--- config.mk ---
export PLATFORM = ihp-sg13g2
export DESIGN_NAME = serial_alu_exec
export DESIGN_NICKNAME = d
export VERILOG_FILES = /design/src/rtl/serial_alu_exec.sv
export SDC_FILE = /design/constraint.sdc
export NUM_CORES = 1
export LEC_CHECK = 0
export BUFFER_PORTS_ARGS = -buffer_cell sg13g2_buf_2
export CAP_MARGIN = 15
export CORE_MARGIN = 25
export CORE_UTILIZATION = 26
export DETAILED_ROUTE_END_ITERATION = 8
export REMOVE_ABC_BUFFERS = 1
export SLEW_MARGIN = 20
export SYNTH_ARGS = -nofsm -noshare
export SYNTH_HDL_FRONTEND = slang
export SYNTH_SLANG_ARGS = --single-unit
--- constraint.sdc ---
create_clock -name clk -period 2.1 [get_ports clk]
set_clock_uncertainty 0.05 [all_clocks]
set_input_delay 0.315 -clock clk [delete_from_list [all_inputs] [get_ports clk]]
set_output_delay 0.315 -clock clk [all_outputs]
set_load 0.01 [all_outputs]
--- src/rtl/serial_alu_exec.sv ---
// serial_alu_exec: slice-serial ALU for the multi-cycle EX stage.
// Executes one alu_control operation over WIDTH/SLICE cycles under a
// start/busy/done handshake. The controller holds the stage until done.
// Optional build macro: SERIAL_ALU_LOGIC_BYPASS_EN -- when defined, AND/OR/XOR
// and illegal codes finish in a single RUN cycle using a full-width bitwise op.
module serial_alu_exec #(
  parameter int WIDTH = 32,
  parameter int SLICE = 8
) (
  input  logic             clk,
  input  logic             rst_n,
  input  logic             start,
  input  logic [3:0]       alu_control,
  input  logic [WIDTH-1:0] a,
  input  logic [WIDTH-1:0] b,
  output logic             busy,
  output logic             done,
  output logic [WIDTH-1:0] result,
  output logic             zero,
  output logic             overflow,
  output logic             illegal
);

  // Guarded so a bad SLICE does not trip a divide-by-zero before the check fires
  localparam int SLICE_SAFE = (SLICE < 1) ? 1 : SLICE;
  localparam int N          = WIDTH / SLICE_SAFE;
  localparam int CNT_W      = (N > 1) ? $clog2(N) : 1;
  localparam logic [CNT_W-1:0] CNT_LAST = CNT_W'(N - 1);

  localparam logic [3:0] OP_AND = 4'b0000;
  localparam logic [3:0] OP_OR  = 4'b0001;
  localparam logic [3:0] OP_ADD = 4'b0010;
  localparam logic [3:0] OP_XOR = 4'b0011;
  localparam logic [3:0] OP_SUB = 4'b0110;
  localparam logic [3:0] OP_SLT = 4'b0111;

  generate
    if ((SLICE < 1) || ((WIDTH % SLICE_SAFE) != 0)) begin : g_bad_param
      $error("serial_alu_exec: SLICE must be >= 1 and divide WIDTH");
    end
  endgenerate

  typedef enum logic [1:0] {
    S_IDLE = 2'd0,
    S_RUN  = 2'd1,
    S_DONE = 2'd2
  } state_t;

  // SUB and SLT both compute a + ~b + 1
  function automatic logic f_is_sub(input logic [3:0] op);
    f_is_sub = (op == OP_SUB) || (op == OP_SLT);
  endfunction

`ifdef SERIAL_ALU_LOGIC_BYPASS_EN
  // Operations that can finish in one cycle: everything except the arithmetic ones
  function automatic logic f_is_fast(input logic [3:0] op);
    f_is_fast = !((op == OP_ADD) || (op == OP_SUB) || (op == OP_SLT));
  endfunction
`endif

  state_t             r_state;
  state_t             w_state_nx;
  logic               w_accept;
  logic               w_last;

  logic [WIDTH-1:0]   r_a;
  logic [WIDTH-1:0]   r_b;
  logic [3:0]         r_op;
  logic               r_carry;
  logic [CNT_W-1:0]   r_cnt;
  logic [WIDTH-1:0]   r_acc;

  logic               r_busy;
  logic               r_done;
  logic [WIDTH-1:0]   r_result;
  logic               r_zero;
  logic               r_overflow;
  logic               r_illegal;

  logic [SLICE-1:0]   w_a_sl;
  logic [SLICE-1:0]   w_b_eff;
  logic [SLICE:0]     w_sum_ext;
  logic               w_cout;
  logic               w_cin_msb;
  logic               w_ovf_raw;
  logic [SLICE-1:0]   w_slice_res;
  logic [WIDTH-1:0]   w_acc_next;
  logic [WIDTH-1:0]   w_final;
  logic               w_final_ovf;
  logic               w_final_ill;
`ifdef SERIAL_ALU_LOGIC_BYPASS_EN
  logic [WIDTH-1:0]   w_logic_full;
`endif

  assign w_accept = start && (r_state != S_RUN);

  // Last RUN cycle: final slice, or the single-cycle logic path when enabled
  always_comb begin
    w_last = (r_cnt == CNT_LAST);
`ifdef SERIAL_ALU_LOGIC_BYPASS_EN
    if (f_is_fast(r_op)) begin
      w_last = 1'b1;
    end else begin
      w_last = (r_cnt == CNT_LAST);
    end
`endif
  end

  // FSM state register
  always_ff @(posedge clk or negedge rst_n) begin
    if (!rst_n) begin
      r_state <= S_IDLE;
    end else begin
      r_state <= w_state_nx;
    end
  end

  // FSM next-state logic; DONE can accept directly for back-to-back operation
  always_comb begin
    w_state_nx = r_state;
    case (r_state)
      S_IDLE: begin
        if (w_accept) w_state_nx = S_RUN;
        else          w_state_nx = S_IDLE;
      end
      S_RUN: begin
        if (w_last) w_state_nx = S_DONE;
        else        w_state_nx = S_RUN;
      end
      S_DONE: begin
        if (w_accept) w_state_nx = S_RUN;
        else          w_state_nx = S_IDLE;
      end
      default: w_state_nx = S_IDLE;
    endcase
  end

  // FSM outputs, registered from the next state so busy/done are glitch-free
  always_ff @(posedge clk or negedge rst_n) begin
    if (!rst_n) begin
      r_busy <= 1'b0;
      r_done <= 1'b0;
    end else begin
      r_busy <= (w_state_nx == S_RUN);
      r_done <= (w_state_nx == S_DONE);
    end
  end

  // Current slice: operands are shifted right so the active slice is always at the bottom
  always_comb begin
    w_a_sl    = r_a[SLICE-1:0];
    w_b_eff   = f_is_sub(r_op) ? ~r_b[SLICE-1:0] : r_b[SLICE-1:0];
    w_sum_ext = {1'b0, w_a_sl} + {1'b0, w_b_eff} + {{SLICE{1'b0}}, r_carry};
    w_cout    = w_sum_ext[SLICE];
    // Carry into the top bit recovered from that bit's sum and inputs
    w_cin_msb = w_sum_ext[SLICE-1] ^ w_a_sl[SLICE-1] ^ w_b_eff[SLICE-1];
    w_ovf_raw = w_cin_msb ^ w_cout;
    case (r_op)
      OP_AND:  w_slice_res = w_a_sl & r_b[SLICE-1:0];
      OP_OR:   w_slice_res = w_a_sl | r_b[SLICE-1:0];
      OP_XOR:  w_slice_res = w_a_sl ^ r_b[SLICE-1:0];
      OP_ADD:  w_slice_res = w_sum_ext[SLICE-1:0];
      OP_SUB:  w_slice_res = w_sum_ext[SLICE-1:0];
      OP_SLT:  w_slice_res = w_sum_ext[SLICE-1:0];
      default: w_slice_res = {SLICE{1'b0}};
    endcase
    // New slice enters at the top; after N cycles slice 0 has reached bit 0
    w_acc_next = (r_acc >> SLICE) | (WIDTH'(w_slice_res) << (WIDTH - SLICE));
  end

`ifdef SERIAL_ALU_LOGIC_BYPASS_EN
  // Full-width bitwise result for the single-cycle logic path
  always_comb begin
    case (r_op)
      OP_AND:  w_logic_full = r_a & r_b;
      OP_OR:   w_logic_full = r_a | r_b;
      OP_XOR:  w_logic_full = r_a ^ r_b;
      default: w_logic_full = {WIDTH{1'b0}};
    endcase
  end
`endif

  // Final result and flags, meaningful only in the last RUN cycle
  always_comb begin
    w_final     = {WIDTH{1'b0}};
    w_final_ovf = 1'b0;
    w_final_ill = 1'b0;
    case (r_op)
      OP_AND, OP_OR, OP_XOR: begin
`ifdef SERIAL_ALU_LOGIC_BYPASS_EN
        w_final = w_logic_full;
`else
        w_final = w_acc_next;
`endif
      end
      OP_ADD, OP_SUB: begin
        w_final     = w_acc_next;
        w_final_ovf = w_ovf_raw;
      end
      OP_SLT: begin
        // Signed less-than: sign of (a-b) corrected by its overflow
        w_final = WIDTH'(w_sum_ext[SLICE-1] ^ w_ovf_raw);
      end
      default: begin
        w_final_ill = 1'b1;
      end
    endcase
  end

  // Operand capture on accept, then per-slice shift, carry and counter in RUN
  always_ff @(posedge clk or negedge rst_n) begin
    if (!rst_n) begin
      r_a     <= {WIDTH{1'b0}};
      r_b     <= {WIDTH{1'b0}};
      r_op    <= 4'b0000;
      r_carry <= 1'b0;
      r_cnt   <= {CNT_W{1'b0}};
      r_acc   <= {WIDTH{1'b0}};
    end else if (w_accept) begin
      r_a     <= a;
      r_b     <= b;
      r_op    <= alu_control;
      r_carry <= f_is_sub(alu_control);
      r_cnt   <= {CNT_W{1'b0}};
      r_acc   <= {WIDTH{1'b0}};
    end else if (r_state == S_RUN) begin
      r_a     <= r_a >> SLICE;
      r_b     <= r_b >> SLICE;
      r_carry <= w_cout;
      r_cnt   <= r_cnt + CNT_W'(1);
      r_acc   <= w_acc_next;
    end else begin
      r_a     <= r_a;
      r_b     <= r_b;
      r_op    <= r_op;
      r_carry <= r_carry;
      r_cnt   <= r_cnt;
      r_acc   <= r_acc;
    end
  end

  // Visible result/flags load only when the operation completes, then hold
  always_ff @(posedge clk or negedge rst_n) begin
    if (!rst_n) begin
      r_result   <= {WIDTH{1'b0}};
      r_zero     <= 1'b0;
      r_overflow <= 1'b0;
      r_illegal  <= 1'b0;
    end else if ((r_state == S_RUN) && w_last) begin
      r_result   <= w_final;
      r_zero     <= ~|w_final;
      r_overflow <= w_final_ovf;
      r_illegal  <= w_final_ill;
    end else begin
      r_result   <= r_result;
      r_zero     <= r_zero;
      r_overflow <= r_overflow;
      r_illegal  <= r_illegal;
    end
  end

  assign busy     = r_busy;
  assign done     = r_done;
  assign result   = r_result;
  assign zero     = r_zero;
  assign overflow = r_overflow;
  assign illegal  = r_illegal;

endmodule
### Word-level counts from Yosys, hierarchy flattened

Index checks and enable logic that the tools add are counted.

* output and inout bits: 37
* register bits after elaboration: 142
* bits of input ports: 71
* word-level logic and storage cells: 70

* bitwise operators: 9
* multiplexer cells: 18
* eq/ne operators: 13
* reductions and logical operators: 14
* add/sub/neg operators: 3

Operators by type and width (number)
* two-way mux 32 bit: 6
* one-hot mux 32 bit (2 select lines): 1
* bitwise OR 24 x 32 -> 32 bit: 1
* one-hot mux 8 bit (4 select lines): 1
* OR reduction 32 bit: 1
* == test 4 x 3 -> 1 bit (second input constant): 4
* adder 8 x 8 -> 9 bit: 1
* adder 9 x 1 -> 9 bit: 1
* AND 8 bit: 1
* == test 4 x 2 -> 1 bit (second input constant): 2
* two-way mux 8 bit: 1
* inverter 8 bit: 1
* bitwise OR 8 bit: 1
* bitwise XOR 8 bit: 1
* == test 2 bit (second input constant): 3
* two-way mux 2 bit: 3
* OR reduction 6 bit: 1
* two-way mux 1 bit: 5
* OR reduction 5 bit: 1
* == test 2 x 1 -> 1 bit (second input constant): 2
* == test 4 x 1 -> 1 bit (second input constant): 1
* logical NOT 4 bit: 1
* one-hot mux 2 bit (2 select lines): 1
* OR reduction 2 bit: 2
* other kinds (9): 14

### Depth between registers and ports, before layout

Gate-level depths: netlist of run 1.

* depth in word-level cells: 12
* mapped depth: 14
* gate-level depth less buffers: 10

### Worst setup path after synthesis of run 1

No wires, ideal clock.

* path kind: flip-flop to flip-flop
* start point: register r_op[3]
* end point: register r_zero (netlist: zero)
* setup time: 0.116 ns
* required time: 1.934 ns
* data arrival time: 1.635 ns
* period minus slack after synthesis: 1.802 ns
* buffers on the path: 4
* setup slack: 0.298 ns
* cell stages (with the launch flop): 15
* path through: dfrbpq_1 buf_8 nand3b_1 buf_4 or3_1 a221oi_1 a21o_2 buf_8 o21ai_1 o21ai_1 buf_4 nand2b_1 and4_1 a21o_1 a21o_1

* cells in the longest elaborated chain, start to end: 12
* elaborated cells between the ends (all ways): 21
* those cells by class: 2 x add/sub; 5 x eq/ne; 3 x mux; 5 x bitwise; 6 x reduce/logical

RTL lines
* start, declared: line 68 `logic [3:0] r_op;`
* start signal, assigned: line 222 `r_op <= alu_control;`
* start signal, assigned: line 235 `r_op <= r_op;`
* == test 4 x 3 -> 1 bit: line 51, 158, 188
* logical OR 1 bit: line 51 `f_is_sub = (op == OP_SUB) || (op == OP_SLT);`
* two-way mux 8 bit: line 152 `w_b_eff = f_is_sub(r_op) ? ~r_b[SLICE-1:0] : r_b[SLICE-1:0];`
* adder 8 x 8 -> 9 bit: line 153 `w_sum_ext = {1'b0, w_a_sl} + {1'b0, w_b_eff} + {{SLICE{1'b0}}, r_carry};`
* adder 9 x 1 -> 9 bit: line 153
* bitwise XOR 1 bit (2 in series): line 156 `w_cin_msb = w_sum_ext[SLICE-1] ^ w_a_sl[SLICE-1] ^ w_b_eff[SLICE-1];`
* bitwise XOR 1 bit: line 157 `w_ovf_raw = w_cin_msb ^ w_cout;`
* bitwise XOR 1 bit: line 202 `w_final = WIDTH'(w_sum_ext[SLICE-1] ^ w_ovf_raw);`
* one-hot mux 32 bit (2 select lines) *: line 188 `case (r_op)`
* OR reduction 32 bit *: line 251 `r_zero <= ~|w_final;`
* logical NOT 1 bit *: line 251
* end signal, assigned: line 251
* end signal, assigned: line 256 `r_zero <= r_zero;`
* end, declared: line 76 `logic r_zero;`

Every way passes the cells marked *; elsewhere a longest branch is shown, timed or not.
A chain may end at the register's enable or synchronous reset.

### Final worst setup path of run 1

* start point: register r_op[1]
* end point: register r_zero (netlist: zero)

The elaborated chain is that of the path after synthesis.

==> run summary, run 1 <==
The achievable frequency came out at between 0.4 and 0.5 GHz. The total power density per cell area came out at between 700 and 800 mW/mm2. Summing over every cut layer, the via total after detailed routing is ~6400. The wire length of the first global-routing pass came out at roughly 45000 um. The fill cell total of the finished layout came out at about 3300.

From left edge to right edge, the die measures between 200 and 300 um. STA classifies the critical path endpoint as a register. The number of pins with negative max-slew slack in the final report came out at 0. The total wire length came out at approximately 29000 um. The path class of the tightest hold or removal check is input port to register. The number of tap instances is 0. The final hold violation count was 0. The count of state elements after synthesis came out at 132. The tree is rooted in a buf_8. The number of global-route vias before repair is approximately 6700. Input and output buffers added on the ports amount to approximately 110.

STA classifies the critical path startpoint as a register. The synthesis-to-layout area growth came out at 21.2%. The starting utilization of the core area came out at about a quarter. The number of maximum-capacitance constraint violations came out at 0. The largest fanout on the critical path came out at 8. Entering global routing, the biggest net connects 17 pins.

The number of rows in the core area is 59. TritonCTS built the clock tree. For the worst flop-to-flop path, the logic depth is 13. Dividing the final minimum period by the clock period gives 95.9%. A synthesized cell averages ~15 um2. The wire length per cell came out at between 20 and 30 um. In this run the count of I/O pins placed on the die edge is between 100 and 150.

The area enclosed by the die boundary is 0.0756 mm2. The required time reported for the critical path endpoint came out at around 2.3 ns. The detail-routed via count per cell is roughly 6.0. The DRC violations left came out at 0. The cell depth of the worst hold path came out at 3. Excluding fillers, the count of instances in the completed layout stands at between 1000 and 1500. The post-route worst hold slack came out at about 0.069 ns. Summing internal, switching and leakage power gives 0.0120 W. The clock drives ~130 sinks.

Buffers inserted during clock tree synthesis total 49. The half-perimeter wire length of the detailed placement result is 23000 um. Counting I/O delays and the setup requirement, the final critical path takes ~2.0 ns. The first TritonRoute pass finished after 4 iterations. The routability congestion estimate came out at about 0.52. The final reports fail on fanout limit.

Of the cells placed in the final design, the portion with a size suffix greater than 1 is 16.1%. Of the synthesized area, sequential elements account for between 40% and 50%. The signal arrival time at the worst endpoint came out at approximately 2.2 ns. The number of max-fanout violations in the final report came to 1.

Setup violations remaining at the end of the flow were counted as 0. The number of distinct standard cells referenced by the synthesized netlist came out at 33. The post-detailed-route count of antenna-violating nets came out at 0. In the final design database the tool counted approximately 1100 nets. The flow ran to the end, but the final reports show violations. The number of warnings reported in the yosys synthesis log is 1.

In this run the cell area of the synthesized design comes to about 0.013 mm2. The worst setup path is of the register to register kind. The source-to-sink clock delay at the later pin of the worst-skew pair came out at between 0.3 and 0.4 ns. The overall fraction of global-route tracks in use came out at around 5.1%.

The H-tree was split into 5 levels. The core box area is about 0.050 mm2. The first routing iteration left 220 violations. The worst relative slew slack is roughly 86%. The worst voltage drop across the vdd grid is 12.0 mV.

The initial antenna violation count came to 0. The static leakage is around 2200 nW. Including well taps, the total number of placed cells is between 1000 and 1500.

The instance count of the mapped netlist came out at 857. The vertical extent of the die is 275 um. The transition time at the pin with the least slew margin came out at between 0.3 and 0.4 ns. Counting along the longest clock path gives a buffer depth of 3. 0 antenna diodes ended up in the layout. The clock transition at the register clock pins on the worst setup and hold paths after CTS came out at approximately 0.030 ns.

The overflow left after global routing is 0.
## per-layer routing
metal   up-vias  wire length, um  track usage [%]
Metal4        0              463                0
Metal3       97            13900             8.74
Metal1     3422                -                -
Metal2     2889            15100             11.9
Metal5        -                0                0
## critical path, stage by stage, from the launching register on
cell and delay (ns):
dfrbpq_1 0.22, nand3b_1 0.18, buf_4 0.13, buf_2 0.11, mux2_1 0.12, o21ai_1 0.16
nand2_1 0.08, o21ai_1 0.13, o21ai_1 0.11, buf_1 0.12, nand3_1 0.06, and4_1 0.20
a21o_1 0.12, a21o_1 0.09
## registers in the layout, summed over array words and instances, names as in the netlist, 2 cells and up
name	flops
r_a	32
r_acc	24
r_b	32
r_cnt	2
r_op	4
result	32
## what timing repair did
item,in CTS,in global routing
setup endpoints to repair,0,7
setup buffers,0,4
hold buffers,0,0
resized for setup,0,4
## cell usage after synthesis
cell | count | share of area (%)
xnor2_1 | 18 | 2.0
a221oi_1 | 12 | 1.3
o21ai_1 | 130 | 9.0
a21oi_2 | 1 | 0.11
and2_1 | 11 | 0.76
xor2_1 | 9 | 0.99
nand3_1 | 30 | 2.1
nor2b_1 | 50 | 3.5
or4_1 | 1 | 0.11
a21oi_1 | 87 | 6.0
buf_8 | 6 | 1.1
inv_1 | 33 | 1.4
nand2_1 | 119 | 6.6
nor2_2 | 1 | 0.083
dfrbpq_1 | 132 | 49
or3_1 | 1 | 0.097
nand3b_1 | 9 | 0.87
nor4_1 | 9 | 0.75
buf_4 | 3 | 0.33
mux2_1 | 14 | 1.9
nor2_1 | 27 | 1.5
and4_1 | 3 | 0.33
nor2b_2 | 1 | 0.097
a21o_2 | 1 | 0.11
nand4_1 | 4 | 0.33
a21o_1 | 10 | 0.97
nand2b_1 | 46 | 3.2
buf_1 | 60 | 3.3
nor3_1 | 9 | 0.62
a22oi_1 | 7 | 0.58
buf_2 | 7 | 0.48
and3_1 | 2 | 0.19
or2_1 | 4 | 0.28
## cells in the final DEF (no fill, tap or decap), drive strengths merged, types with 12 or more instances in the layout
cell type / count
dfrbpq: 132
nand3: 30
xnor2: 18
nand2b: 46
nand2: 119
nor2b: 51
inv: 37
mux2: 14
a21oi: 88
o21ai: 130
a221oi: 12
buf: 283
nor2: 28
## path summary, 6_finish.rpt
check	from	slack (ns)	end
min in group asynchronous	rst_n	0.30	result[0]$_DFFE_PN0P_
max in group asynchronous	rst_n	1.16	result[4]$_DFFE_PN0P_
hold reg to reg	r_a[21]$_DFFE_PN0P_	0.22	r_a[13]$_DFFE_PN0P_
setup reg to reg	r_op[1]$_DFFE_PN0P_	0.09	zero$_DFFE_PN0P_
setup / recovery	r_op[1]$_DFFE_PN0P_	0.09	zero$_DFFE_PN0P_
hold / removal	b[24]	0.07	r_b[24]$_DFFE_PN0P_
## through the flow
stage	setup slack [ns]	util (%)	setup TNS (ns)	area, um2
after global routing	-0.0486	31.9	-0.0661	15900
after global placement	0.0836	28.7	0	14400
final	0.0859	31.9	0	15900
after floorplan	-3.74	-	-257.92	12500
after CTS	0.0410	31.8	0	15900
after detailed placement	0.0521	28.7	0	14400
## final cells by class
cell class              count  area [um2]  share of cell area [%]
clock buffers              49        1500                    9.44
multi-input cells         616        5830                    36.6
flip-flops and latches    132        6470                    40.6
clock inverters             4        21.8                   0.137
repair buffers            234        1930                    12.1
inverters                  33         180                    1.13
## power by group
part	switching [W]	internal, W	total, W
combinational	0.00209	0.00150	0.00359
sequential	0.000437	0.00473	0.00517
clock	0.000932	0.00226	0.00319
total	0.00346	0.00849	0.0120
## kinds of logic after synthesis
kind of cell / after synthesis / synth area share (%)
mux: 14 / 1.93
buf+inv: 109 / 6.57
compound gates: 248 / 18.1
simple gates: 327 / 21.3
xor+xnor: 27 / 2.98
flops: 132 / 49.2
(Power assumes the default switching activity.)
==> inputs of run 2 (changes only) <==
Settings changed: REMOVE_ABC_BUFFERS 1 to default.
==> run 2 against run 1 <==
Net effect: the flow still finishes with violations (fanout limit); first-iteration DRC count up 85%; final area up 0.44%; setup slack better by 0.0092 ns; sequential cell count unchanged; critical path depth unchanged; sequential power up 0.8%; cell count up 0.75%; core utilization up 0.14 points; non-clock buffer count up 8; clock power about the same; combinational power up 3%; hold slack worse by 0.0075 ns.
==> run summary, run 2 (same netlist as run 1, synthesis figures left out) <==
When the netlist entered floorplanning its net count stood at a little over 900. The worst hold path passes through 3 cells. The flow ran to the end, but the final reports show violations. In this run the deepest clock path goes through 3 buffers.

The checks that failed: fanout limit. For the worst setup path, the data arrival time is between 2 and 2.5 ns. The wire length of the first global-routing pass is approximately 46000 um.

The clock network power share came out at a little over a quarter. The number of nets in the finished design is 1145. Measured in cells, the most critical reg-to-reg path has a length of 13. Cell internal power was estimated by the tool at 0.00855 W. In this run the critical register-to-register path is launched from r_op[3]$_DFFE_PN0P_. For this design the static power due to leakage is 2200 nW. In this run the worst hold path is classified as input port to register. The switching share of total power came out at 29.4%. Walking the worst path, the cells encountered are nand3b_1, buf_8, buf_1, mux2_1, o21ai_1, nand2_1, o21ai_1, o21ai_1, buf_2, xnor2_1, a21oi_1, and4_1, a21o_1. The number of global-route vias before repair is about 6800.

The critical path starts at r_op[3]$_DFFE_PN0P_. The required time reported for the critical path endpoint is approximately 2.3 ns. For hold timing, the worst endpoint is r_a[28]$_DFFE_PN0P_.

The worst stage delay on the critical path came out at between 0.2 and 0.25 ns. Across every metal layer, demand over resource in global routing totals 5.26%. The largest net degree at the start of global routing came out at 17.

The worst relative slew slack came out at 89.7%. At the end of routability-driven placement, the weighted congestion stood at 0.510. The number of primary I/O pins came out at approximately 110. After floorplanning, the core was sized to cover 0.0500 mm2. In this run the clock root is driven by a buf_8.

The area enclosed by the die boundary came out at between 0.07 and 0.08 mm2. The share of the clock period used by the worst path after layout is 95.5%. The total of endpoints with negative setup slack in the final report is 0.

The part of the power in combinational logic came out at 30.4%. The worst setup slack before clock tree synthesis came out at 0.114 ns. Across all register-to-register paths, the minimum setup slack is between 0.09 and 0.1 ns.

The starting utilization of the core area came out at between 20% and 30%. The worst setup path is launched from a register. The worst voltage drop across the vdd grid came out at 16.9 mV. The TritonCTS clock tree is done. The critical path is of the register to register type. Buffers inserted to repair hold after CTS numbered 0. The flow inserted 0 tap cells. The post-detailed-route count of antenna-violating nets came out at 0. The largest fanout on the critical path is 8. Dividing the detail-routed via count by the number of cells gives about 6.1. In this run, the number of DRC markers left after iteration 0 of detailed routing was about 410. The time the worst path needs with I/O delays and setup is approximately 2 ns. The number of pins with negative max-slew slack in the final report came to 0. The accumulated negative setup slack is 0 ns. The switching component of the power is between 0.003 and 0.004 W. Of the total power, registers draw roughly 43%.

The worst setup path is captured at a register. The number of maximum-capacitance constraint violations came out at 0. Static timing analysis puts the maximum clock frequency at 0.499 GHz. The via count came out at around 6600. The library cell used most frequently in the layout, excluding fill and tap cells, is o21ai_1. The initial antenna violation count is 0. The vertical extent of the die came out at 275 um.

After detailed routing, the number of remaining DRC violations is 0. The total overflow left after global routing is 0. For this design, the slowest cell found on the critical path is dfrbpq_2. The floorplan has 59 rows. The final hold violation count is 0. The library cells used most frequently in the layout, excluding fill and tap cells, are o21ai_1, dfrbpq_1, buf_1, nand2_1, buf_2. The total power density per cell area is 757 mW/mm2. The post-route netlist has 16.3% of its cells at a drive strength greater than 1.

For the pin with the worst max-slew slack, the measured transition is around 0.26 ns. The clock transition at the register clock pins on the worst setup and hold paths after CTS came out at roughly 0.030 ns. In this run the most critical hold path is launched from a[28]. The endpoint identified for the worst register-to-register timing path is zero$_DFFE_PN0P_. On the critical path the largest part of the delay comes from compound AO/OA/AOI/OAI gates. The number of sinks driven by the clock tree is 132.

The number of H-tree branching levels came out at 5. The cell that appears most often on the critical path is o21ai_1. The synthesis-to-layout area growth came out at 21.7%. The number of detailed-routing iterations run before antenna repair is 5. The total CTS buffers is slightly below 50. The wire length per cell came out at around 28 um. Port buffering added roughly 110 buffers. Summed over all nets, the half-perimeter wirelength after detailed placement is between 20000 and 25000 um.

The chip width is 275 um. The source-to-sink clock delay at the later pin of the worst-skew pair is 0.37 ns. Together, buffers and inverters on the worst path number 3. The final layout contains routed wiring with a total length of 30200 um. The number of max-fanout violations in the final report is 1. The antenna cell count came out at 0. The worst path setup slack after routing is ~0.095 ns.
==> run 2: power groups by stage <==
| stage | combinational (W) | clock, W | sequential (W) |
|---|---|---|---|
| 4_1_cts | 0.00362 | 0.00326 | 0.00522 |
| 3_5_place_dp | 0.00360 | 0 | 0.00524 |
| 3_3_place_gp | 0.00355 | 0 | 0.00522 |
| 2_1_floorplan | 0.00266 | 0 | 0.00504 |
| 5_1_grt | 0.00409 | 0.00340 | 0.00531 |
| 6_report | 0.00368 | 0.00322 | 0.00521 |
==> run 2: per-stage QoR <==
| stage | instances | util (%) | cell area, um2 | power, W | hold WS, ns |
|---|---|---|---|---|---|
| final | 1076 | 32.0 | 16000 | 0.0121 | 0.0614 |
| after detailed placement | 1018 | 28.8 | 14400 | 0.00883 | 0.222 |
| after global routing | 1076 | 32.0 | 16000 | 0.0128 | 0.0193 |
| after global placement | 1018 | 28.8 | 14400 | 0.00878 | 0.217 |
| after floorplan | 857 | - | 13100 | 0.00769 | 0.210 |
| after CTS | 1071 | 31.9 | 15900 | 0.0121 | 0.0405 |
==> run 2: layout make-up <==
cell class / count / area, um2
fillers: 3359 / 34000
flip-flops and latches: 132 / 6470
multi-input cells: 616 / 5840
repair buffers: 242 / 1980
clock buffers: 49 / 1500
inverters: 33 / 180
clock inverters: 4 / 21.8
==> run 2: worst min-delay path: stages <==
cell and delay, ns:
buf_2 0.06, nand2_1 0.03, a21oi_1 0.05
==> run 2: worst max-delay path by stage <==
stage | end | cells after the start
detailed placement | zero$_DFFE_PN0P_ | 11
global placement | zero$_DFFE_PN0P_ | 12
finish | zero$_DFFE_PN0P_ | 13
floorplan | zero$_DFFE_PN0P_ | 14
global route | zero$_DFFE_PN0P_ | 13
CTS | zero$_DFFE_PN0P_ | 11
==> run 2: what timing repair did <==
action / in CTS / in global routing
gates resized for setup: 0 / 5
setup endpoints to repair: 0 / 7
setup buffers: 0 / 5
==> run 2: metal layers <==
metal / up-vias / routed length [um] / part of all wire [%] / GRT usage [%]
Metal1: 3457 / - / - / -
Metal2: 2981 / 15700 / 52 / 12.8
Metal3: 132 / 13600 / 45 / 8.54
Metal4: 4 / 907 / 3.0 / 0.0842
Metal5: - / 23 / 0.076 / 0
==> inputs of run 3 (changes only) <==
Settings changed: BUFFER_PORTS_ARGS -buffer_cell sg13g2_buf_2 to default, DONT_BUFFER_PORTS from default to 1.
Clock period 2.1 ns to 1.85 ns, I/O delays scaled along.
==> run 3 against run 2 <==
Net effect: the flow finishes with violations (hold timing, fanout limit, setup timing); sequential share of layout area decreased by 0.10 points; sequential cell count unchanged; global-route usage unchanged; register-to-register slack got worse by 0.17 ns; via count decreased by 2.2%; combinational power increased by 11%; sequential power increased by 15%; count of clock-buffer cells in the layout unchanged; fmax increased by 3.9%.
==> run summary, run 3 (same netlist as run 1, synthesis figures left out) <==
The flow ran to the end, but the final reports show violations. The checks that failed: hold timing, fanout limit, setup timing. STA puts the critical path data required time at approximately 2.0 ns. The commonest non-fill, non-tap cell in the layout is dfrbpq_1. The final critical path takes up 104% of the cycle.

The worst path setup slack after routing came out at -0.0796 ns. The final hold violation count came out at 6. The source-to-sink clock delay at the later pin of the worst-skew pair came out at 0.37 ns. The part of the power in combinational logic is 29.7%. The clock tree synthesis step divided the H-tree into 5 levels. The switching share of total power is approximately 29%. The number of nets in the synthesized netlist came out at 928. The length of routed Metal3 wiring is between 10000 and 15000 um.

The fraction of layout cells with a size suffix above 1 is just under 8%. The DRC violation total after the first TritonRoute iteration came out at 360. The tree is rooted in a buf_8.

For the pin with the worst max-slew slack, the measured transition is 0.301 ns. The DRC violations left is 0. The static leakage came out at about 2200 nW. The path category of the worst min-delay check is input port to async pin. Setup violations remaining at the end of the flow were counted as 5.

The vertical extent of the die came out at approximately 270 um. The starting utilization of the core area came out at 26.3%. The via count is 6427.

The number of maximum-capacitance constraint violations is 0. The routed design could run at a clock period as short as 1.93 ns. The post-detailed-route count of antenna-violating nets came out at 0. IR analysis of the VDD net gives a maximum drop of between 20 and 30 mV. The length of routed wiring on Metal2 is 15600 um. The floorplan step defined a die boundary enclosing between 0.07 and 0.08 mm2.

The clock transition at the register clock pins on the worst setup and hold paths after CTS came out at approximately 0.030 ns. between 100 and 150 I/O pins were placed. The wire length per cell came out at roughly 30 um.

The number of tap instances came out at 0. The worst relative slew slack came out at slightly below 90%. The total CTS buffers is 49. The overflow left after global routing came out at 0. The overall fraction of global-route tracks in use is 5.26%. The final standard cell area without fillers is around 0.016 mm2. TritonCTS built the clock tree. The number of pins with negative max-slew slack in the final report is 0. The initial antenna violation count is 0. The cell repeated most along the worst path is o21ai_1. The total wire length came out at around 30000 um. Of all nets on the critical path, the largest fanout is 8.

The critical path endpoint category is a register. Summing all placed instances gives a cell area of roughly 0.013 mm2. The kind of start point of the critical path is a register. The final standard cell utilization of the core is 32.1%. The half-perimeter wire length of the detailed placement result came out at approximately 21000 um. Dividing total power by cell area gives a power density of around 860 mW/mm2.

At the worst endpoint, the arrival time is 2.11 ns. By startpoint and endpoint, the worst setup path is classified as register to register. The accumulated negative setup slack came out at -0.208 ns.

The routability congestion estimate is 0.503. The core region is around 0.05 mm2. The chip width is 275 um. The slowest library cell on the worst path is dfrbpq_1. Walking the worst path, the cells encountered are nand3b_1, buf_4, or3_1, a221oi_1, a21o_2, o21ai_1, o21ai_1, buf_2, or2_1, mux2_1, nand4_1, o21ai_1. Setup repair after global routing could not meet its margin everywhere. The worst stage delay on the critical path is 0.19 ns. Dividing the detail-routed via count by the number of cells gives between 6 and 7. The first global-routing pass estimated between 40000 and 50000 um of wire.

The largest net degree at the start of global routing came out at 158. The share of total power in sequential cells is roughly 44%. In the detailed route, the total length drawn on Metal4 is a little under 900 um. The clock network accounts for 26.8% of the total power. At the end of the flow, the number of nets in the layout was between 1000 and 1500.

Static timing analysis puts the maximum clock frequency at slightly above 0.5 GHz. The number of rows in the core area came out at 59. Across all hold checks on the routed design, the worst slack comes to -0.0259 ns.

The internal power contribution came out at roughly 0.01 W. The number of max-fanout violations in the final report is 1. The number of global-route vias before repair is ~6600. The maximum clock path buffer count came out at 3. The switching component of the power is ~0.004 W. The number of sinks driven by the clock tree is approximately 130. The number of detailed-routing iterations run before antenna repair came out at 4. The antenna cell count came out at 0. The library cells used most frequently in the layout, excluding fill and tap cells, are dfrbpq_1, o21ai_1, nand2_1, buf_1, a21oi_1. Buffers placed on the I/O ports in this run total 0. The synthesis-to-layout area growth came out at 21.9%.
## run 3: cell types whose count changed in the layout (fill, tap and decap cells not counted), sizes merged
cell	change
buf	-122
dlygate4sd3	+64
## run 3: worst paths after layout
kind / to / startpoint / cells past startpoint / slack [ns]
min: result[1]$_DFFE_PN0P_ / rst_n / 0 / -0.03
min reg2reg: r_a[17]$_DFFE_PN0P_ / r_a[25]$_DFFE_PN0P_ / 2 / 0.22
max in group asynchronous: r_a[9]$_DFFE_PN0P_ / rst_n / 0 / 1.59
max reg2reg: overflow$_DFFE_PN0P_ / r_op[1]$_DFFE_PN0P_ / 12 / -0.08
max: overflow$_DFFE_PN0P_ / r_op[1]$_DFFE_PN0P_ / 12 / -0.08
min in group clk: r_b[24]$_DFFE_PN0P_ / start / 2 / 0.01
## run 3: area by class of cell
type                            count  area, um2
Fill cell                        3279      34000
Clock buffer                       49       1500
Clock inverter                      4       21.8
Multi-Input combinational cell    616       5890
Timing Repair Buffer              184       1970
Inverter                           33        180
Sequential cell                   132       6470
## run 3: worst max-delay path: cells and delay by family, from the launching register on
kind	cells	cell delay, ns
AO/OA/AOI/OAI	5	0.67
multiplexers	1	0.12
flip-flops	1	0.19
buffers and inverters	2	0.26
AND/OR/NAND/NOR	4	0.50
## run 3: per-layer routing
metal   share of wire [%]  track usage (%)  up-vias
Metal3                 45             8.62      122
Metal2                 52             12.7     2983
Metal5                  0                0        -
Metal4                2.9           0.0898        0
Metal1                  -                -     3322
## run 3: per-stage QoR
step	cells	hold slack [ns]	power, W	setup slack (ns)
CTS	1008	0.00122	0.0137	-0.0378
detailed placement	890	0.219	0.00982	-0.0909
floorplan	857	0.210	0.00873	0.0482
finish	1018	-0.0259	0.0137	-0.0796
global placement	890	0.218	0.00976	0.00801
global route	1018	0.00274	0.0146	-0.267
## run 3: repair_timing
item / CTS / global route
pin swaps: 10 / 13
setup endpoints to repair: 7 / 11
hold buffers: 61 / 3
setup buffers: 4 / 10
resized for setup: 5 / 13
hold endpoints to repair: 61 / 3
## run 3: power groups by stage
| stage | clock, W | sequential, W | combinational [W] |
|---|---|---|---|
| 2_1_floorplan | 0 | 0.00572 | 0.00302 |
| 3_3_place_gp | 0 | 0.00604 | 0.00372 |
| 3_5_place_dp | 0 | 0.00605 | 0.00377 |
| 4_1_cts | 0.00373 | 0.00602 | 0.00393 |
| 5_1_grt | 0.00389 | 0.00612 | 0.00456 |
| 6_report | 0.00368 | 0.00598 | 0.00407 |
